The PDK used here is IHP SG13G2 with a modified .lib file: the timing, capacitance and power values were changed, while the .lef, .gds and wire RC files are unchanged. All results below are for the modified .lib, and differ from what the original PDK gives.

===== src/rtl/mcu51_pkg.sv =====
// Shared 8051 core constants: sequencer state codes,
// PSW bit positions and the extended ALU opcode slot.
package mcu51_pkg;

  localparam logic [1:0] ST_IDLE = 2'd0;
  localparam logic [1:0] ST_MUL  = 2'd1;
  localparam logic [1:0] ST_DIV  = 2'd2;
  localparam logic [1:0] ST_DONE = 2'd3;

  localparam int PSW_CY  = 7;
  localparam int PSW_AC  = 6;
  localparam int PSW_F0  = 5;
  localparam int PSW_RS1 = 4;
  localparam int PSW_RS0 = 3;
  localparam int PSW_OV  = 2;
  localparam int PSW_P   = 0;

  localparam logic [3:0] ALU_OP_EXT = 4'hf;

endpackage


===== src/rtl/mul_div_step.sv =====
// One combinational iteration of shift-add multiply
// (LSB first) or restoring divide (MSB first).
module mul_div_step (
  input  logic       op_i,
  input  logic [8:0] acc_i,
  input  logic [7:0] sh_i,
  input  logic [7:0] opd_i,
  output logic [8:0] acc_o,
  output logic [7:0] sh_o
);

  logic [8:0] sum;
  logic [8:0] shl;
  logic [8:0] diff;

  always_comb begin
    sum   = {1'b0, acc_i[7:0]} + {1'b0, opd_i};
    shl   = {acc_i[7:0], sh_i[7]};
    diff  = shl - {1'b0, opd_i};
    acc_o = acc_i;
    sh_o  = sh_i;
    if (op_i) begin
      if (shl >= {1'b0, opd_i}) begin
        acc_o = diff;
        sh_o  = {sh_i[6:0], 1'b1};
      end else begin
        acc_o = shl;
        sh_o  = {sh_i[6:0], 1'b0};
      end
    end else begin
      // {acc, sh} is the 16-bit product register, shifted right
      if (sh_i[0]) begin
        acc_o = {1'b0, sum[8:1]};
        sh_o  = {sum[0], sh_i[7:1]};
      end else begin
        acc_o = {1'b0, acc_i[8:1]};
        sh_o  = {acc_i[0], sh_i[7:1]};
      end
    end
  end

endmodule


===== src/rtl/mul_div_seq.sv =====
// Multi-cycle MUL AB / DIV AB sequencer for the
// reserved ALU opcode slot; stalls the core via busy.
module mul_div_seq
  import mcu51_pkg::*;
#(
  parameter int DATA_W = 8,
  parameter int CY_BIT = PSW_CY,
  parameter int OV_BIT = PSW_OV,
  parameter int P_BIT  = PSW_P
) (
  input  logic              clk,
  input  logic              rst_n,
  input  logic              start,
  input  logic              op,
  input  logic [DATA_W-1:0] a_in,
  input  logic [DATA_W-1:0] b_in,
  input  logic [DATA_W-1:0] psw_in,
  input  logic              flush,
  output logic              busy,
  output logic              done,
  output logic [DATA_W-1:0] ans_a,
  output logic [DATA_W-1:0] ans_b,
  output logic [DATA_W-1:0] psw_out
);

  logic [1:0] state_q, state_d;
  logic [2:0] cnt_q, cnt_d;
  logic       op_q, op_d;
  logic [8:0] acc_q, acc_d;
  logic [7:0] sh_q, sh_d;
  logic [7:0] opd_q, opd_d;
  logic [7:0] psw_q, psw_d;
  logic [7:0] ans_a_q, ans_a_d;
  logic [7:0] ans_b_q, ans_b_d;
  logic [7:0] pswo_q, pswo_d;

  logic [8:0] acc_n;
  logic [7:0] sh_n;

  function automatic logic [7:0] mk_psw(
    input logic [7:0] p,
    input logic       ov,
    input logic [7:0] a
  );
    logic [7:0] r;
    r         = p;
    r[CY_BIT] = 1'b0;
    r[OV_BIT] = ov;
    r[P_BIT]  = ^a;
    return r;
  endfunction

  mul_div_step u_step (
    .op_i  (op_q),
    .acc_i (acc_q),
    .sh_i  (sh_q),
    .opd_i (opd_q),
    .acc_o (acc_n),
    .sh_o  (sh_n)
  );

  always_comb begin
    state_d = state_q;
    cnt_d   = cnt_q;
    op_d    = op_q;
    acc_d   = acc_q;
    sh_d    = sh_q;
    opd_d   = opd_q;
    psw_d   = psw_q;
    ans_a_d = ans_a_q;
    ans_b_d = ans_b_q;
    pswo_d  = pswo_q;
    if (flush) begin
      state_d = ST_IDLE;
    end else begin
      unique case (state_q)
        ST_IDLE: begin
          if (start) begin
            op_d  = op;
            sh_d  = a_in;
            opd_d = b_in;
            psw_d = psw_in;
            acc_d = '0;
            cnt_d = '0;
            if (op && b_in == '0) begin
              state_d = ST_DONE;
              ans_a_d = a_in;
              ans_b_d = b_in;
              pswo_d  = mk_psw(psw_in, 1'b1, a_in);
            end else begin
              state_d = op ? ST_DIV : ST_MUL;
            end
          end
        end
        ST_MUL, ST_DIV: begin
          acc_d = acc_n;
          sh_d  = sh_n;
          cnt_d = cnt_q + 3'd1;
          if (cnt_q == 3'd7) begin
            // sh holds product low / quotient, acc high / remainder
            state_d = ST_DONE;
            ans_a_d = sh_n;
            ans_b_d = acc_n[7:0];
            pswo_d  = mk_psw(psw_q,
                             ~op_q & (|acc_n[7:0]),
                             sh_n);
          end
        end
        ST_DONE: state_d = ST_IDLE;
        default: state_d = ST_IDLE;
      endcase
    end
  end

  always_ff @(posedge clk or negedge rst_n) begin
    if (!rst_n) begin
      state_q <= ST_IDLE;
      cnt_q   <= '0;
      op_q    <= 1'b0;
      acc_q   <= '0;
      sh_q    <= '0;
      opd_q   <= '0;
      psw_q   <= '0;
      ans_a_q <= '0;
      ans_b_q <= '0;
      pswo_q  <= '0;
    end else begin
      state_q <= state_d;
      cnt_q   <= cnt_d;
      op_q    <= op_d;
      acc_q   <= acc_d;
      sh_q    <= sh_d;
      opd_q   <= opd_d;
      psw_q   <= psw_d;
      ans_a_q <= ans_a_d;
      ans_b_q <= ans_b_d;
      pswo_q  <= pswo_d;
    end
  end

  assign busy    = (state_q != ST_IDLE);
  assign done    = (state_q == ST_DONE);
  assign ans_a   = ans_a_q;
  assign ans_b   = ans_b_q;
  assign psw_out = pswo_q;

endmodule

===== config.mk =====
export PLATFORM = ihp-sg13g2
export DESIGN_NAME = mul_div_seq
export DESIGN_NICKNAME = d
export VERILOG_FILES = /design/src/rtl/mcu51_pkg.sv /design/src/rtl/mul_div_step.sv /design/src/rtl/mul_div_seq.sv
export SDC_FILE = /design/constraint.sdc
export NUM_CORES = 1
export LEC_CHECK = 0
export ABC_AREA = 0
export BUFFER_PORTS_ARGS = -buffer_cell sg13g2_buf_2
export CORE_MARGIN = 24
export CORE_UTILIZATION = 40
export DETAILED_ROUTE_END_ITERATION = 8
export HOLD_SLACK_MARGIN = 0.03
export LIB_FILES = /design/modified/sg13g2_stdcell_typ_1p20V_25C.lib
export PLACE_DENSITY = 0.63
export SETUP_SLACK_MARGIN = 0.4
export SYNTH_ARGS = -nofsm -noshare
export SYNTH_HDL_FRONTEND = slang
export SYNTH_HIERARCHICAL = 1
export SYNTH_SLANG_ARGS = --single-unit

===== constraint.sdc =====
create_clock -name clk -period 1.8 [get_ports clk]
set_input_delay 0.36 -clock clk [delete_from_list [all_inputs] [get_ports clk]]
set_output_delay 0.36 -clock clk [all_outputs]
set_load 0.03 [all_outputs]

===== ihp-sg13g2_excerpts/config.mk =====
# Some lines of ihp-sg13g2/config.mk
# The design's config.mk overrides what is set with ?=.
export DONT_USE_CELLS += \
sg13g2_lgcp_1 \
sg13g2_sighold \
sg13g2_slgcp_1 \
sg13g2_dfrbp_2
export IO_PLACER_V ?= Metal2
export IO_PLACER_H ?= Metal3
export CORE_MARGIN ?= 17.5
export PLACE_DENSITY ?= 0.65
export MIN_ROUTING_LAYER    ?= Metal2
export MAX_ROUTING_LAYER    ?= Metal5

===== ihp-sg13g2_excerpts/tech.lef =====
# Some lines of ihp-sg13g2/lef/sg13g2_tech.lef
LAYER Metal1
  TYPE ROUTING ;
  DIRECTION HORIZONTAL ;
  PITCH 0.42 ;
  WIDTH 0.16 ;
END Metal1
LAYER Metal2
  TYPE ROUTING ;
  DIRECTION VERTICAL ;
  PITCH 0.48 ;
  WIDTH 0.20 ;
END Metal2
LAYER Metal3
  TYPE ROUTING ;
  DIRECTION HORIZONTAL ;
  PITCH 0.42 ;
  WIDTH 0.20 ;
END Metal3
LAYER Metal4
  TYPE ROUTING ;
  DIRECTION VERTICAL ;
  PITCH 0.48 ;
  WIDTH 0.20 ;
END Metal4
LAYER Metal5
  TYPE ROUTING ;
  DIRECTION HORIZONTAL ;
  PITCH 0.42 ;
  WIDTH 0.20 ;
END Metal5
# Some lines of ihp-sg13g2/lef/sg13g2_stdcell.lef
SITE CoreSite
  CLASS CORE ;
  SIZE 0.48 BY 3.78 ;
END CoreSite

===== ihp-sg13g2_excerpts/setRC.tcl =====
# Some lines of ihp-sg13g2/setRC.tcl
# Resistance in kohm and capacitance in pF, per um of wire. Final timing uses extracted values instead.
set_layer_rc -layer Metal2 -resistance 2.53519E-03 -capacitance 1.69121E-04
set_layer_rc -layer Metal3 -resistance 1.54329E-03 -capacitance 1.82832E-04
set_layer_rc -layer Metal4 -resistance 6.31424E-04 -capacitance 1.66454E-04
set_layer_rc -layer Metal5 -resistance 6.84051E-04 -capacitance 8.57431E-05
set_wire_rc -signal -resistance 2.07259E-03 -capacitance 1.73072E-04
set_wire_rc -clock -resistance 2.48603E-03 -capacitance 1.44812E-04

===== ihp-sg13g2_excerpts/modified/cells.lib =====
/* modified .lib: these are not the original PDK's values */
/* Excerpt of the modified library that the flow read. Cells: for some kinds of gate, the type with
   the most instances after synthesis of the first run. Some cells of the worst setup path after
   layout of the first run are included. Delay tables are given for some arcs of that path, cut to
   the rows and columns near its slews and loads. Of an arc's conditions, only those that set its
   delay on the path are kept. Further tables are examples, with their first few index points only.
   Everything else is left out. */
/* /design/modified/sg13g2_stdcell_typ_1p20V_25C.lib (modified) */
library (sg13g2_stdcell_typ_1p20V_25C) {
  delay_model : table_lookup;
  capacitive_load_unit (1,pf);
  leakage_power_unit : "1pW";
  time_unit : "1ns";
  voltage_unit : "1V";
  nom_voltage : 1.2;
  power_lut_template (POWER_7x7ds1) {
    variable_1 : input_transition_time;
    variable_2 : total_output_net_capacitance;
  }
  lu_table_template (TIMING_DELAY_7x7ds1) {
    variable_1 : input_net_transition;
    variable_2 : total_output_net_capacitance;
  }
  power_lut_template (passive_POWER_7x1ds1) {
    variable_1 : input_transition_time;
  }
  cell (sg13g2_a21oi_1) {
    area : 9.072;
    cell_leakage_power : 62.9624;
    pin (Y) {
      direction : "output";
      function : "!((A1*A2)+B1)";
      max_capacitance : 0.3;
    }
    pin (A1) {
      direction : "input";
      capacitance : 0.00280295;
    }
    pin (A2) {
      direction : "input";
      capacitance : 0.00283603;
    }
    pin (B1) {
      direction : "input";
      capacitance : 0.00267681;
    }
  }
  cell (sg13g2_a221oi_1) {
    area : 14.5152;
    pin (Y) {
      direction : "output";
      function : "!((A1*A2)+(B1*B2)+C1)";
      max_capacitance : 0.3;
      timing () {
        related_pin : "B1";
        timing_sense : negative_unate;
        timing_type : combinational;
        when : "(A1 * !A2 * B2 * !C1)";
        cell_rise (TIMING_DELAY_7x7ds1) {
          index_1 ("0.0186, 0.0966");
          index_2 ("0.001, 0.0234, 0.039");
          values ( \
            "0.0715767, 0.222174, 0.32534", \
            "0.0915788, 0.244463, 0.348077" \
          );
        }
      }
    }
    pin (A1) {
      direction : "input";
      capacitance : 0.00275889;
    }
    pin (A2) {
      direction : "input";
      capacitance : 0.0027923;
    }
    pin (B1) {
      direction : "input";
      capacitance : 0.00271981;
    }
    pin (B2) {
      direction : "input";
      capacitance : 0.00280915;
    }
    pin (C1) {
      direction : "input";
      capacitance : 0.00265599;
    }
  }
  cell (sg13g2_and2_1) {
    area : 9.072;
    cell_leakage_power : 143.114;
    pin (X) {
      direction : "output";
      function : "(A*B)";
      max_capacitance : 0.3;
      timing () {
        related_pin : "B";
        timing_sense : positive_unate;
        timing_type : combinational;
        cell_rise (TIMING_DELAY_7x7ds1) {
          index_1 ("0.0186, 0.0966, 0.174");
          index_2 ("0.001, 0.0234");
          values ( \
            "0.0488964, 0.0963978", \
            "0.0702296, 0.118276", \
            "0.0847734, 0.133646" \
          );
        }
      }
    }
    pin (A) {
      direction : "input";
      capacitance : 0.00289852;
    }
    pin (B) {
      direction : "input";
      capacitance : 0.00289118;
    }
  }
  cell (sg13g2_buf_1) {
    area : 7.2576;
    cell_leakage_power : 103.698;
    pin (X) {
      direction : "output";
      function : "A";
      max_capacitance : 0.3;
    }
    pin (A) {
      direction : "input";
      capacitance : 0.00251236;
    }
  }
  cell (sg13g2_buf_8) {
    area : 23.5872;
    pin (X) {
      direction : "output";
      function : "A";
      max_capacitance : 2.4;
      timing () {
        related_pin : "A";
        timing_sense : positive_unate;
        timing_type : combinational;
        cell_rise (TIMING_DELAY_7x7ds1) {
          index_1 ("0.0186, 0.0966");
          index_2 ("0.001, 0.1872");
          values ( \
            "0.0363158, 0.0836622", \
            "0.060891, 0.109002" \
          );
        }
      }
    }
    pin (A) {
      direction : "input";
      capacitance : 0.00950802;
    }
  }
  cell (sg13g2_dfrbpq_1) {
    area : 48.9888;
    cell_leakage_power : 260.363;
    pin (Q) {
      direction : "output";
      function : "IQ";
      max_capacitance : 0.3;
    }
    pin (CLK) {
      direction : "input";
      capacitance : 0.00235423;
      internal_power () {
        rise_power (passive_POWER_7x1ds1) {
          index_1 ("0.0186, 0.0966");
          values ( \
            "0.00706995, 0.00682272" \
          );
        }
      }
    }
    pin (D) {
      direction : "input";
      capacitance : 0.00120668;
    }
    pin (RESET_B) {
      direction : "input";
      capacitance : 0.00432366;
    }
    ff (IQ,IQN) {
      clear : "RESET_B'";
      clocked_on : "CLK";
      next_state : "D";
    }
  }
  cell (sg13g2_dfrbpq_2) {
    area : 50.8032;
    pin (Q) {
      direction : "output";
      function : "IQ";
      max_capacitance : 0.6;
      timing () {
        related_pin : "CLK";
        timing_sense : non_unate;
        timing_type : rising_edge;
        cell_rise (TIMING_DELAY_7x7ds1) {
          index_1 ("0.0186, 0.0966");
          index_2 ("0.001, 0.0468");
          values ( \
            "0.147382, 0.210536", \
            "0.180425, 0.243571" \
          );
        }
      }
    }
    pin (CLK) {
      direction : "input";
      capacitance : 0.0023622;
    }
    pin (D) {
      direction : "input";
      capacitance : 0.00120979;
    }
    pin (RESET_B) {
      direction : "input";
      capacitance : 0.00436111;
    }
    ff (IQ,IQN) {
      clear : "RESET_B'";
      clocked_on : "CLK";
      next_state : "D";
    }
  }
  cell (sg13g2_inv_1) {
    area : 5.4432;
    cell_leakage_power : 34.6518;
    pin (Y) {
      direction : "output";
      function : "!(A)";
      max_capacitance : 0.3;
      timing () {
        related_pin : "A";
        timing_sense : negative_unate;
        timing_type : combinational;
        cell_rise (TIMING_DELAY_7x7ds1) {
          index_1 ("0.0186, 0.0966, 0.174");
          index_2 ("0.001, 0.0234");
          values ( \
            "0.0156292, 0.0645216", \
            "0.0302734, 0.096808", \
            "0.0375891, 0.122383" \
          );
        }
      }
    }
    pin (A) {
      direction : "input";
      capacitance : 0.0031542;
    }
  }
  cell (sg13g2_mux2_1) {
    area : 18.144;
    cell_leakage_power : 135.486;
    pin (X) {
      direction : "output";
      function : "(!S*A0)+(S*A1)";
      max_capacitance : 0.3;
      timing () {
        related_pin : "A1";
        timing_sense : positive_unate;
        timing_type : combinational;
        cell_fall (TIMING_DELAY_7x7ds1) {
          index_1 ("0.0186, 0.0966");
          index_2 ("0.001, 0.0234, 0.039");
          values ( \
            "0.0572262, 0.101343, 0.123478", \
            "0.0759183, 0.120618, 0.142868" \
          );
        }
      }
      internal_power () {
        related_pin : "S";
        rise_power (POWER_7x7ds1) {
          index_1 ("0.0186, 0.0966, 0.174");
          index_2 ("0.001, 0.0234, 0.039");
          values ( \
            "0.0061722, 0.00643101, 0.00644971", \
            "0.00611009, 0.00635578, 0.00639549", \
            "0.00608888, 0.00628642, 0.0063283" \
          );
        }
      }
    }
    pin (A0) {
      direction : "input";
      capacitance : 0.00280836;
    }
    pin (A1) {
      direction : "input";
      capacitance : 0.00291346;
    }
    pin (S) {
      direction : "input";
      capacitance : 0.00510081;
    }
  }
  cell (sg13g2_nand2_1) {
    area : 7.2576;
    cell_leakage_power : 44.6851;
    pin (Y) {
      direction : "output";
      function : "!(A*B)";
      max_capacitance : 0.3;
      timing () {
        related_pin : "A";
        timing_sense : negative_unate;
        timing_type : combinational;
        cell_rise (TIMING_DELAY_7x7ds1) {
          index_1 ("0.0186, 0.0966");
          index_2 ("0.001, 0.0234, 0.039");
          values ( \
            "0.0134036, 0.0512476, 0.0767566", \
            "0.0257863, 0.0764127, 0.102832" \
          );
        }
      }
    }
    pin (A) {
      direction : "input";
      capacitance : 0.00320338;
    }
    pin (B) {
      direction : "input";
      capacitance : 0.00330571;
    }
  }
  cell (sg13g2_nor2_1) {
    area : 7.2576;
    cell_leakage_power : 70.485;
    pin (Y) {
      direction : "output";
      function : "!(A+B)";
      max_capacitance : 0.3;
    }
    pin (A) {
      direction : "input";
      capacitance : 0.00285824;
    }
    pin (B) {
      direction : "input";
      capacitance : 0.00274392;
    }
  }
  cell (sg13g2_nor4_2) {
    area : 21.7728;
    pin (Y) {
      direction : "output";
      function : "!(A+B+C+D)";
      max_capacitance : 0.6;
      timing () {
        related_pin : "C";
        timing_sense : negative_unate;
        timing_type : combinational;
        cell_rise (TIMING_DELAY_7x7ds1) {
          index_1 ("0.0186, 0.0966");
          index_2 ("0.001, 0.0468, 0.078");
          values ( \
            "0.0850853, 0.340851, 0.512382", \
            "0.107103, 0.365145, 0.537195" \
          );
        }
      }
    }
    pin (A) {
      direction : "input";
      capacitance : 0.00541335;
    }
    pin (B) {
      direction : "input";
      capacitance : 0.00537413;
    }
    pin (C) {
      direction : "input";
      capacitance : 0.00533174;
    }
    pin (D) {
      direction : "input";
      capacitance : 0.00520193;
    }
  }
  cell (sg13g2_o21ai_1) {
    area : 9.072;
    cell_leakage_power : 86.1152;
    pin (Y) {
      direction : "output";
      function : "!((A1+A2)*B1)";
      max_capacitance : 0.3;
      timing () {
        related_pin : "A2";
        timing_sense : negative_unate;
        timing_type : combinational;
        cell_fall (TIMING_DELAY_7x7ds1) {
          index_1 ("0.0186, 0.0966, 0.174");
          index_2 ("0.001, 0.0234");
          values ( \
            "0.0401088, 0.136346", \
            "0.0638169, 0.172116", \
            "0.0767767, 0.201605" \
          );
        }
      }
    }
    pin (A1) {
      direction : "input";
      capacitance : 0.00424815;
    }
    pin (A2) {
      direction : "input";
      capacitance : 0.00420916;
    }
    pin (B1) {
      direction : "input";
      capacitance : 0.00404413;
    }
  }
  cell (sg13g2_or2_1) {
    area : 9.072;
    cell_leakage_power : 108.001;
    pin (X) {
      direction : "output";
      function : "(A+B)";
      max_capacitance : 0.3;
      timing () {
        related_pin : "A";
        timing_sense : positive_unate;
        timing_type : combinational;
        cell_rise (TIMING_DELAY_7x7ds1) {
          index_1 ("0.0186, 0.0966");
          index_2 ("0.001, 0.0234, 0.039");
          values ( \
            "0.0377657, 0.0819685, 0.111069", \
            "0.0626654, 0.107219, 0.136354" \
          );
        }
      }
    }
    pin (A) {
      direction : "input";
      capacitance : 0.002765;
    }
    pin (B) {
      direction : "input";
      capacitance : 0.00257277;
    }
  }
  cell (sg13g2_tielo) {
    area : 7.2576;
    cell_leakage_power : 38.7582;
    pin (L_LO) {
      direction : "output";
      function : "0";
    }
  }
  cell (sg13g2_xnor2_1) {
    area : 14.5152;
    cell_leakage_power : 134.389;
    pin (Y) {
      direction : "output";
      function : "!(A^B)";
      max_capacitance : 0.3;
      timing () {
        related_pin : "B";
        timing_sense : non_unate;
        timing_type : combinational;
        cell_fall (TIMING_DELAY_7x7ds1) {
          index_1 ("0.0966, 0.174, 0.3294");
          index_2 ("0.001, 0.0234, 0.039");
          values ( \
            "0.0452455, 0.11629, 0.159763", \
            "0.0558263, 0.137137, 0.182628", \
            "0.0694803, 0.171539, 0.222589" \
          );
        }
      }
      internal_power () {
        related_pin : "B";
        rise_power (POWER_7x7ds1) {
          index_1 ("0.0186, 0.0966, 0.174");
          index_2 ("0.001, 0.0234, 0.039");
          values ( \
            "0.00676146, 0.00673336, 0.00657996", \
            "0.00647485, 0.00660885, 0.00657629", \
            "0.00647959, 0.0066207, 0.00657396" \
          );
        }
      }
    }
    pin (A) {
      direction : "input";
      capacitance : 0.00590288;
    }
    pin (B) {
      direction : "input";
      capacitance : 0.00534273;
    }
  }
}

(results with the modified .lib)
# Yosys cells after proc, flatten, opt, wreduce, memory -nomap -nowiden
# Cells that the tools add are included.
[word_totals] word_cells=69 input_bits=29 reg_bits=62 output_inout_bits=26
[op_classes] eq_ne=9 n_mux=30 bitwise_logic=3 add_sub_neg=3 magnitude_cmp=1 n_reduce_logical=13
[op_table] operator="two-way mux 8 bit" n=13
[op_table] operator="one-hot mux 8 bit (2 select lines)" n=4
[op_table] operator="two-way mux 9 bit" n=3
[op_table] operator="one-hot mux 9 bit (2 select lines)" n=1
[op_table] operator="XOR reduction 8 bit" n=2
[op_table] operator="two-way mux 2 bit" n=5
[op_table] operator="adder 8 x 8 -> 9 bit" n=1
[op_table] operator="greater-or-equal comparator 9 x 8 -> 1 bit" n=1
[op_table] operator="subtractor 9 x 8 -> 9 bit" n=1
[op_table] operator="zero test 8 bit" n=1
[op_table] operator="OR reduction 8 bit" n=1
[op_table] operator="inequality test 2 bit (second input constant)" n=3
[op_table] operator="inequality test 3 bit (second input constant)" n=2
[op_table] operator="one-hot mux 2 bit (3 select lines)" n=1
[op_table] operator="one-hot mux 3 bit (2 select lines)" n=1
[op_table] operator="AND reduction 3 bit" n=2
[op_table] operator="AND reduction 5 bit" n=1
[op_table] operator="equality test 2 bit (second input constant)" n=2
[op_table] operator="nonzero test 2 bit" n=2
[op_table] operator="adder 3 x 1 -> 3 bit (second input constant)" n=1
[op_table] operator="equality test 3 bit (second input constant)" n=1
[op_table] operator="two-way mux 3 bit" n=1
[op_table] operator="equality test 2 x 1 -> 1 bit (second input constant)" n=1
[op_table] operator="zero test 2 bit" n=1
[op_table] operator="6 further kinds" n=7

# Depth between registers and ports, before layout
# Gate-level depths: netlist of the first run.
[depth] depth_word=7 mapped_depth=12 mapped_depth_nobuf=11

# By module
# Netlist of the first run, hierarchy kept.
[modules_own_cells] mod="mul_div_seq" seq_area_each_um2=2890.3 area_per_inst_um2=5069.4 cells_per_inst=234 instances=1
[modules_own_cells] mod="mul_div_step" seq_area_each_um2=0.0 area_per_inst_um2=1763.6 cells_per_inst=167 instances=1

# Worst setup path before layout of the first run
# OpenSTA, ideal clock, no wires.
[synth_path] kind="register -> register" from="register acc_q[1]" to="register pswo_q[2], in the netlist psw_out[2]" path_buffers=0 stages_incl_launch_ff=12 setup_time_ns=0.103 path_slack_ns=0.356 t_arrival_ns=1.341 synth_period_minus_slack_ns=1.444 t_required_ns=1.697 path_cell_list="dfrbpq_1 > or2_1 > a221oi_1 > o21ai_1 > o21ai_1 > mux2_2 > xnor2_1 > mux2_1 > nor4_1 > and2_1 > o21ai_1 > mux2_1"
[synth_between] elab_chain_len=7 word_cells_on_any_way=10 classes_between="add/sub (2); order compare (1); mux (5); bitwise (1); reduce/logical (1)"
[synth_rtl] element="start, declared" line_no="mul_div_seq.sv:29" text="logic [8:0] acc_q, acc_d;"
[synth_rtl] element="start signal, assigned" line_no="mul_div_seq.sv:120" text="acc_q <= '0;"
[synth_rtl] element="start signal, assigned" line_no="mul_div_seq.sv:131" text="acc_q <= acc_d;"
[synth_rtl] element="subtractor 9 x 8 -> 9 bit (tied with other cells)" line_no="mul_div_step.sv:19" text="diff = shl - {1'b0, opd_i};"
[synth_rtl] element="two-way mux 9 bit or two-way mux 8 bit (tied branches)" line_no="mul_div_step.sv:23, mul_div_step.sv:32"
[synth_rtl] element="two-way mux 9 bit (*)" line_no="mul_div_step.sv:22" text="if (op_i) begin"
[synth_rtl] element="named net acc_n[6]" line_no="mul_div_seq.sv:37" text="logic [8:0] acc_n;"
[synth_rtl] element="OR reduction 8 bit (*)" line_no="mul_div_seq.sv:105" text="~op_q & (|acc_n[7:0]),"
[synth_rtl] element="AND 1 bit (*)" line_no="mul_div_seq.sv:105"
[synth_rtl] element="two-way mux 8 bit (*)" line_no="mul_div_seq.sv:99" text="if (cnt_q == 3'd7) begin"
[synth_rtl] element="one-hot mux 8 bit (2 select lines) (*)" line_no="mul_div_seq.sv:76" text="unique case (state_q)"
[synth_rtl] element="end signal, assigned" line_no="mul_div_seq.sv:137" text="pswo_q <= pswo_d;"
[synth_rtl] element="end, declared" line_no="mul_div_seq.sv:35" text="logic [7:0] pswo_q, pswo_d;"
# The timed path passes the listed nets; every way through them passes the cells marked *. The select of a mux whose other input is x is not followed.
# A chain may end at the register's enable or synchronous reset.

# Worst setup path in the final report of the first run
[layout_path] from="register opd_q[0]" to="register pswo_q[2], in the netlist psw_out[2]"
[layout_between] elab_chain_len=7 word_cells_on_any_way=10 classes_between="add/sub (2); order compare (1); mux (5); bitwise (1); reduce/logical (1)"
[layout_rtl] element="start, declared" line_no="mul_div_seq.sv:31" text="logic [7:0] opd_q, opd_d;"
[layout_rtl] element="start signal, assigned" line_no="mul_div_seq.sv:133" text="opd_q <= opd_d;"
[layout_rtl] element="subtractor 9 x 8 -> 9 bit (tied with other cells)" line_no="mul_div_step.sv:19"
[layout_rtl] element="two-way mux 9 bit or two-way mux 8 bit (tied branches)" line_no="mul_div_step.sv:23, mul_div_step.sv:32"
[layout_rtl] element="two-way mux 9 bit (*)" line_no="mul_div_step.sv:22"
[layout_rtl] element="named net acc_n[6]" line_no="mul_div_seq.sv:37"
[layout_rtl] element="OR reduction 8 bit (*)" line_no="mul_div_seq.sv:105"
[layout_rtl] element="AND 1 bit (*)" line_no="mul_div_seq.sv:105"
[layout_rtl] element="two-way mux 8 bit (*)" line_no="mul_div_seq.sv:99"
[layout_rtl] element="one-hot mux 8 bit (2 select lines) (*)" line_no="mul_div_seq.sv:76"
# Marked as above.

# The excerpt's cells in the synthesized netlist of the first run
[synth_cell_usage] lib_cell="mux2_1" n=73 area_um2=1324.5
[synth_cell_usage] lib_cell="dfrbpq_1" n=59 area_um2=2890.3
[synth_cell_usage] lib_cell="o21ai_1" n=38 area_um2=344.7
[synth_cell_usage] lib_cell="nand2_1" n=37 area_um2=268.5
[synth_cell_usage] lib_cell="xnor2_1" n=28 area_um2=406.4
[synth_cell_usage] lib_cell="inv_1" n=23 area_um2=125.2
[synth_cell_usage] lib_cell="nor2_1" n=18 area_um2=130.6
[synth_cell_usage] lib_cell="a21oi_1" n=14 area_um2=127.0
[synth_cell_usage] lib_cell="buf_1" n=10 area_um2=72.6
[synth_cell_usage] lib_cell="a221oi_1" n=8 area_um2=116.1
[synth_cell_usage] lib_cell="and2_1" n=6 area_um2=54.4
[synth_cell_usage] lib_cell="or2_1" n=4 area_um2=36.3
[synth_cell_usage] lib_cell="buf_8" n=3 area_um2=70.8
[synth_cell_usage] lib_cell="tielo" n=1 area_um2=7.3
[synth_cell_usage] lib_cell="types not in the excerpt (20)" n=79 area_um2=858.1
[synth_cell_usage] lib_cell="all cells" n=401 area_um2=6833.0

# Slew, load and delay along the final worst setup path of the first run
# Loads are pin plus wire capacitance. Wire resistance can move a delay away from a plain table lookup.
[layout_launch] kind="register -> register" launch_clk_at_ns=0.2087
[layout_path_arcs] lib_cell="dfrbpq_2" pins="CLK -> Q" edges="rise -> rise" input_wire_delay_ns=0.0000 input_slew_ns=0.0176 fanout=3 load_pF=0.0158 arc_delay_ns=0.1672
[layout_path_arcs] lib_cell="nor2b_2" pins="B_N -> Y" edges="rise -> rise" input_wire_delay_ns=0.0002 input_slew_ns=0.0396 fanout=3 load_pF=0.0135 arc_delay_ns=0.1169
[layout_path_arcs] lib_cell="buf_2" pins="A -> X" edges="rise -> rise" input_wire_delay_ns=0.0001 input_slew_ns=0.0690 fanout=2 load_pF=0.0086 arc_delay_ns=0.0597
[layout_path_arcs] lib_cell="a221oi_1" pins="B2 -> Y" edges="rise -> fall" input_wire_delay_ns=0.0001 input_slew_ns=0.0200 fanout=1 load_pF=0.0048 arc_delay_ns=0.0498
[layout_path_arcs] lib_cell="a221oi_1" pins="A1 -> Y" edges="fall -> rise" input_wire_delay_ns=0.0000 input_slew_ns=0.0716 fanout=1 load_pF=0.0052 arc_delay_ns=0.1226
[layout_path_arcs] lib_cell="buf_2" pins="A -> X" edges="rise -> rise" input_wire_delay_ns=0.0000 input_slew_ns=0.0992 fanout=2 load_pF=0.0187 arc_delay_ns=0.0790
[layout_path_arcs] lib_cell="buf_8" pins="A -> X" edges="rise -> rise" input_wire_delay_ns=0.0005 input_slew_ns=0.0327 fanout=5 load_pF=0.0248 arc_delay_ns=0.0468
[layout_path_arcs] lib_cell="mux2_1" pins="S -> X" edges="rise -> fall" input_wire_delay_ns=0.0002 input_slew_ns=0.0168 fanout=1 load_pF=0.0040 arc_delay_ns=0.0866
[layout_path_arcs] lib_cell="a221oi_1" pins="B1 -> Y" edges="fall -> rise" input_wire_delay_ns=0.0000 input_slew_ns=0.0222 fanout=1 load_pF=0.0090 arc_delay_ns=0.1265
[layout_path_arcs] lib_cell="xnor2_1" pins="B -> Y" edges="rise -> fall" input_wire_delay_ns=0.0001 input_slew_ns=0.1316 fanout=1 load_pF=0.0055 arc_delay_ns=0.0651
[layout_path_arcs] lib_cell="mux2_1" pins="A1 -> X" edges="fall -> fall" input_wire_delay_ns=0.0000 input_slew_ns=0.0371 fanout=2 load_pF=0.0160 arc_delay_ns=0.0912
[layout_path_arcs] lib_cell="nor4_2" pins="C -> Y" edges="fall -> rise" input_wire_delay_ns=0.0003 input_slew_ns=0.0432 fanout=1 load_pF=0.0036 arc_delay_ns=0.1068
[layout_path_arcs] lib_cell="and2_1" pins="B -> X" edges="rise -> rise" input_wire_delay_ns=0.0000 input_slew_ns=0.0904 fanout=1 load_pF=0.0096 arc_delay_ns=0.0869
[layout_path_arcs] lib_cell="o21ai_1" pins="A2 -> Y" edges="rise -> fall" input_wire_delay_ns=0.0002 input_slew_ns=0.0358 fanout=1 load_pF=0.0033 arc_delay_ns=0.0556
[layout_path_arcs] lib_cell="mux2_1" pins="A0 -> X" edges="fall -> fall" input_wire_delay_ns=0.0000 input_slew_ns=0.0649 fanout=1 load_pF=0.0042 arc_delay_ns=0.0748
[layout_path_end] t_arrival_ns=1.5458 t_required_ns=1.9127 path_slack_ns=0.3668

(results with the modified .lib)
==> results of run 1 <==
## worst reg2reg max path, delay by kind of cell (launching register included)
kind                   cells  stage delay (ns)
AND/OR/NAND/NOR            3             0.32
multiplexers               3             0.25
buffers and inverters      3             0.19
XOR/XNOR                   1             0.07
flip-flops                 1             0.17
AO/OA/AOI/OAI              4             0.36
## metal layers
| layer | track usage (%) | vias up |
|---|---|---|
| Metal5 | 0 | - |
| Metal1 | - | 1641 |
| Metal2 | 14.3 | 1397 |
| Metal4 | 0 | 3 |
| Metal3 | 9.70 | 43 |
## timing repair
item,CTS,global route
setup endpoints to repair,8,8
setup buffers,12,5
cloned,0,0
pin swaps,7,7
gates resized for setup,8,5
hold buffers,0,0
## logic make-up (layout without fill, tap and decap cells)
logic type	count (synthesis)	count (layout)	synth area share (%)
AOI/OAI and AO/OA	66	66	9.69
xor gates and xnor gates	37	37	7.86
buffers and inverters	45	150	5.28
DFF	59	59	42.3
muxes	74	74	19.7
other	1	1	0.106
and+or+nand+nor	119	119	15.1
## state kept, by name, indices dropped and copies added (netlist names)
register	flops
psw_out	7
psw_q	5
opd_q	8
ans_a	8
acc_q	9
sh_q	8
cnt_q	3
op_q	1
ans_b	8
state_q	2
## per-stage QoR
| step | total power (µW) | utilization [%] | hold WS [ns] |
|---|---|---|---|
| 6_report | 5900 | 48.9 | 0.240 |
| 5_1_grt | 6400 | 48.9 | 0.245 |
| 4_1_cts | 5880 | 48.6 | 0.243 |
| 3_5_place_dp | 4910 | 45.1 | 0.238 |
| 3_3_place_gp | 4850 | 45.1 | 0.236 |
| 2_1_floorplan | 4180 | - | 0.224 |
## cells in the mapped netlist
cell type  number  area (µm²)
a22oi_1         2        21.7
o21ai_1        38         345
nor3_1          4        36.3
buf_8           3        70.8
nor4_1          4        43.5
a221oi_1        8         116
nor2_2          1        10.9
xor2_1          9         131
or2_2           3        32.7
mux2_1         73        1320
a21o_1          3        38.1
buf_4           2        29.0
dfrbpq_1       59        2890
nand4_1         3        32.7
buf_2           7        63.5
or3_2           1        14.5
a21oi_1        14         127
nand3_1        15         136
nor2_1         18         131
or3_1           2        25.4
xnor2_1        28         406
nand2b_1       11        99.8
a21oi_2         1        14.5
nand3b_1        1        12.7
mux2_2          1        20.0
inv_1          23         125
and3_1          3        38.1
nor2b_1         5        45.4
buf_1          10        72.6
tielo           1        7.26
nand2_1        37         269
or2_1           4        36.3
and2_1          6        54.4
nor2b_2         1        12.7
## cell type report
type,count,area [µm²]
multi-input cells,296,3620
clock buffers,22,428
tie cells,1,7.26
fillers,971,8320
inverters,23,125
repair buffers,105,882
flip-flops and latches,59,2900
## power groups by stage
stage / Clock, µW / Combinational (µW) / Sequential [µW]
after global placement: 0 / 2830 / 2020
final: 819 / 3050 / 2030
after CTS: 829 / 3020 / 2030
after floorplan: 0 / 2040 / 2130
after global routing: 887 / 3410 / 2100
after detailed placement: 0 / 2890 / 2030
## final timing paths
| kind | from | endpoint | slack, ns | depth (start not counted) |
|---|---|---|---|---|
| setup / recovery | opd_q[0] | psw_out[2] | 0.37 | 14 |
| max in group asynchronous | rst_n | ans_b[6] | 1.08 | 4 |
| min in group asynchronous | rst_n | opd_q[0] | 0.32 | 1 |
| hold / removal | ans_a[0] | ans_a[0] | 0.24 | 1 |
| hold reg to reg | ans_a[0] | ans_a[0] | 0.24 | 1 |
| setup reg to reg | opd_q[0] | psw_out[2] | 0.37 | 14 |
==> impl_metrics.env, run 1 <==
export IMPL_crit_chain="nor2b_2 -> buf_2 -> a221oi_1 -> a221oi_1 -> buf_2 -> buf_8 -> mux2_1 -> a221oi_1 -> xnor2_1 -> mux2_1 -> nor4_2 -> and2_1 -> o21ai_1 -> mux2_1"
export IMPL_finalSetupViolations=0
export IMPL_dr_wl_metal4_um=225
export IMPL_p_seq_share_pct=34.4
export IMPL_vias_per_cell=6.09
export IMPL_crit_buf_inv=3
export IMPL_cts_max_path_buffers=2
export IMPL_drt_iter0_drc=154
export IMPL_clockRootBuffer="buf_4"
export IMPL_via_count=3084
export IMPL_core_area_um2=16300
export IMPL_die_x_um=179
export IMPL_ios=55
export IMPL_wl_metal3_um=6000
export IMPL_fin_crit_ns=1.43
export IMPL_ys_seq_area_share_pct=42.3
export IMPL_cap_violations=0
export IMPL_max_vdd_ir_drop_uv=13600
export IMPL_dr_pass1_iters=4
export IMPL_swShare_pct=43.1
export IMPL_tritoncts="built"
export IMPL_criticalPathCategory="reg -> reg"
export IMPL_grt_pass1_wl_um=21100
export IMPL_drcViolationCount=0
export IMPL_status="finished with violations"
export IMPL_placed_area_um2=7340
export IMPL_wl_um=13300
export IMPL_top_layer="Metal5"
export IMPL_fin_worst_skew_ns=0.0100
export IMPL_syn2layout_area_growth_pct=16.5
export IMPL_wl_metal2_um=7100
export IMPL_fmax_mhz=698
export IMPL_tapCellCount=0
export IMPL_synth_cells=401
export IMPL_place_congestion=0.503
export IMPL_wl_per_cell_um=26.3
export IMPL_maxSlewViolCount=0
export IMPL_fin_area_um2=7960
export IMPL_antenna_found_initial=0
export IMPL_synth_cell_area_um2=6830
export IMPL_p_int_uw=3360
export IMPL_rows=33
export IMPL_antenna_cells=0
export IMPL_relSlewSlack_pct=86.4
export IMPL_violations="max-fanout violations"
export IMPL_hp_class="reg -> reg"
export IMPL_die_h_um=179
export IMPL_grt_use_total_pct=5.89
export IMPL_layout_commonest_cell="mux2_1"
export IMPL_drv_fanout=1
export IMPL_p_sw_uw=2540
export IMPL_rsz0062_at_grt="yes"
export IMPL_layout_drive_gt1_share_pct=18.6
export IMPL_finalHoldViolations=0
export IMPL_grt_pass1_vias=3258
export IMPL_powerDensity_nw_per_um2=741
export IMPL_die_area_um2=31900
export IMPL_stdcell_count=506
export IMPL_p_leak_uw=0.379
export IMPL_start_kind="flop"
export IMPL_cp_data_required_time_ns=1.91
export IMPL_setup_tns_ns=0
export IMPL_path_max_fanout=5
export IMPL_antenna_left=0
export IMPL_pre_cts_ws_ns=0.208
export IMPL_synth_avg_cell_area_um2=17.0
export IMPL_synth_seq_cells=59
export IMPL_dpl_hpwl_um=10400
export IMPL_grt_overflow_total=0
export IMPL_cp_top_family="compound AO/OA/AOI/OAI gates"
export IMPL_power_frac_clock_pct=13.9
export IMPL_critPathArrivalTime_ns=1.55
export IMPL_start_util_pct=42.0
export IMPL_yosys_warnings=4
export IMPL_clkTransAtPathRegs_ns=0.02
export IMPL_slowest_stage="dfrbpq_2"
export IMPL_grt_max_degree=17
export IMPL_htreeDepth=4
export IMPL_worstMarginPinSlew_ns=0.341
export IMPL_layout_common_cells="mux2_1 (73), buf_2 (57), dfrbpq_1 (54)"
export IMPL_clock_sinks=59
export IMPL_cts_inserted_buffers=17
export IMPL_combPwrFrac_pct=51.7
export IMPL_slowest_delay_ns=0.17
export IMPL_synth_fp_nets=430
export IMPL_fin_ws_ns=0.367
export IMPL_min_period_over_period_pct=79.6
export IMPL_synth_cell_types=34
export IMPL_clk_latency_ns=0.22
export IMPL_placed_cells=467
export IMPL_io_buffer_count=50
export IMPL_fin_nets=532
export IMPL_cp_end_kind="flop"
Power figures use the tool's default switching activity.
==> run 2: changes to the inputs <==
==> constraint.sdc (replaced) <==
create_clock -name clk -period 1.5 [get_ports clk]
set_input_delay 0.3 -clock clk [delete_from_list [all_inputs] [get_ports clk]]
set_output_delay 0.3 -clock clk [all_outputs]
set_load 0.03 [all_outputs]
(results with the modified .lib)
==> impl_metrics.env, run 2 (synthesized netlist as in run 1, its figures left out) <==
export IMPL_io_buffer_count=50
export IMPL_r2r_cells=15
export IMPL_syn2layout_area_growth_pct=22.4
export IMPL_wl_metal3_um=5890
export IMPL_violations="max-fanout violations"
export IMPL_relSlewSlack_pct=91.7
export IMPL_finalHoldViolations=0
export IMPL_holdWs_ns=0.220
export IMPL_antenna_cells=0
export IMPL_grt_overflow_total=0
export IMPL_hp_class="in -> reg"
export IMPL_htreeDepth=4
export IMPL_layout_commonest_cell="buf_1"
export IMPL_reg2reg_to="psw_out[2]"
export IMPL_clk_latency_ns=0.21
export IMPL_cp_end_kind="flop"
export IMPL_hold_buffers=0
export IMPL_crit_path_end="psw_out[2]"
export IMPL_cts_inserted_buffers=17
export IMPL_drcViolationCount=0
export IMPL_regToRegSetupSlack_ns=0.05
export IMPL_wl_per_cell_um=25.6
export IMPL_fin_area_um2=8360
export IMPL_max_vdd_ir_drop_uv=9790
export IMPL_place_congestion=0.512
export IMPL_cap_violations=0
export IMPL_fin_worst_skew_ns=0.00636
export IMPL_placed_area_um2=7470
export IMPL_die_x_um=179
export IMPL_criticalPathCategory="reg -> reg"
export IMPL_antenna_left=0
export IMPL_wl_metal2_um=7530
export IMPL_critPathArrivalTime_ns=1.55
export IMPL_fin_crit_ns=1.45
export IMPL_min_period_over_period_pct=96.4
export IMPL_start_util_pct=42.0
export IMPL_maxSlewViolCount=0
export IMPL_dr_pass1_iters=4
export IMPL_p_leak_uw=0.367
export IMPL_via_count=3250
export IMPL_start_kind="flop"
export IMPL_layout_drive_gt1_share_pct=22.6
export IMPL_fin_nets=561
export IMPL_drt_iter0_drc=261
export IMPL_powerDensity_nw_per_um2=889
export IMPL_drv_fanout=1
export IMPL_clkTransAtPathRegs_ns=0.02
export IMPL_worstMarginPinSlew_ns=0.209
export IMPL_hold_start="psw_in[6]"
export IMPL_regToRegStartpoint="opd_q[0]"
export IMPL_holdPathStages=2
export IMPL_wl_um=13900
export IMPL_cts_max_path_buffers=2
export IMPL_fmax_mhz=691
export IMPL_grt_pass1_wl_um=21800
export IMPL_clock_sinks=59
export IMPL_ios=55
export IMPL_largest_register="acc_q"
export IMPL_largest_reg_flops=9
export IMPL_die_area_um2=31900
export IMPL_finalSetupViolations=0
export IMPL_antenna_found_initial=0
export IMPL_dr_wl_metal4_um=516
export IMPL_grt_use_total_pct=6.04
export IMPL_clockRootBuffer="buf_4"
export IMPL_path_max_fanout=6
export IMPL_fill_cells=942
export IMPL_grt_pass1_vias=3384
export IMPL_rows=33
export IMPL_layout_common_cells="buf_1 (76), mux2_1 (69), buf_2 (68)"
export IMPL_tapCellCount=0
export IMPL_status="finished with violations"
export IMPL_rsz0062_at_grt="yes"
export IMPL_core_area_um2=16300
export IMPL_cp_data_required_time_ns=1.61
export IMPL_dpl_hpwl_um=10500
export IMPL_die_h_um=179
export IMPL_tritoncts="built"
export IMPL_crit_start="opd_q[0]"
export IMPL_vias_per_cell=5.96
export IMPL_grt_max_degree=17
run 2: changes by cell type in the layout (fill, tap and decap cells not counted):
cell	before	now
a21oi_1	13	9
a21oi_2	2	6
buf_1	52	76
buf_2	57	68
buf_4	1	3
buf_8	17	19
inv_1	23	22
inv_2	0	1
mux2_1	73	69
mux2_2	1	5
nand2_1	36	31
nand2_2	1	6
run 2: how the worst min path moves through the flow:
stage / endpoint / slack [ns]
6_report: psw_q[6] / 0.22
5_1_grt: psw_q[5] / 0.19
4_1_cts: psw_q[6] / 0.20
3_5_place_dp: psw_out[2] / 0.24
3_3_place_gp: psw_q[1] / 0.24
2_1_floorplan: acc_q[3] / 0.22
run 2: area by class of cell:
class                           instances  area [µm²]  share of cell area, %
Timing Repair Buffer                  134        1160                   13.9
Multi-Input combinational cell        296        3670                   43.9
Clock buffer                           32         501                   5.99
Inverter                               23         127                   1.52
Sequential cell                        59        2900                   34.7
Tie cell                                1        7.26                 0.0868
run 2: through the flow:
step                setup TNS (ns)  power [µW]  setup slack [ns]  util [%]  std cells
floorplan                        0        5020             0.113         -        401
global placement                 0        5880            0.0522      45.9        481
detailed placement               0        5960            0.0208      45.9        481
CTS                              0        7340            0.0562      50.5        533
global route               -0.0426        8040           -0.0259      51.3        545
finish                           0        7430            0.0534      51.3        545
run 2: timing repair:
item | CTS | global route
gates resized for setup | 20 | 12
setup buffers | 20 | 12
cloned | 0 | 0
pin swaps | 16 | 14
setup endpoints to repair | 39 | 47
run 2: report_power, final:
part           switching, µW  internal (µW)  total [µW]
clock                    483            581        1060
sequential               373           2010        2380
combinational           2340           1650        3990
run 2: layer usage:
metal / track usage, % / share of wire, % / up-vias
Metal5: 0 / 0 / -
Metal4: 0.228 / 3.7 / 0
Metal3: 9.46 / 42 / 75
Metal2: 15.1 / 54 / 1469
Metal1: - / - / 1706
run 2: worst max-delay path: stages, from the launching register on:
cell      delay (ns)
dfrbpq_2        0.16
nor2b_2         0.08
buf_2           0.05
a221oi_1        0.09
a221oi_1        0.07
buf_2           0.07
buf_1           0.05
o21ai_1         0.12
buf_2           0.10
nand4_1         0.07
xnor2_1         0.07
mux2_2          0.09
nor4_2          0.11
and2_1          0.08
o21ai_1         0.07
mux2_1          0.07
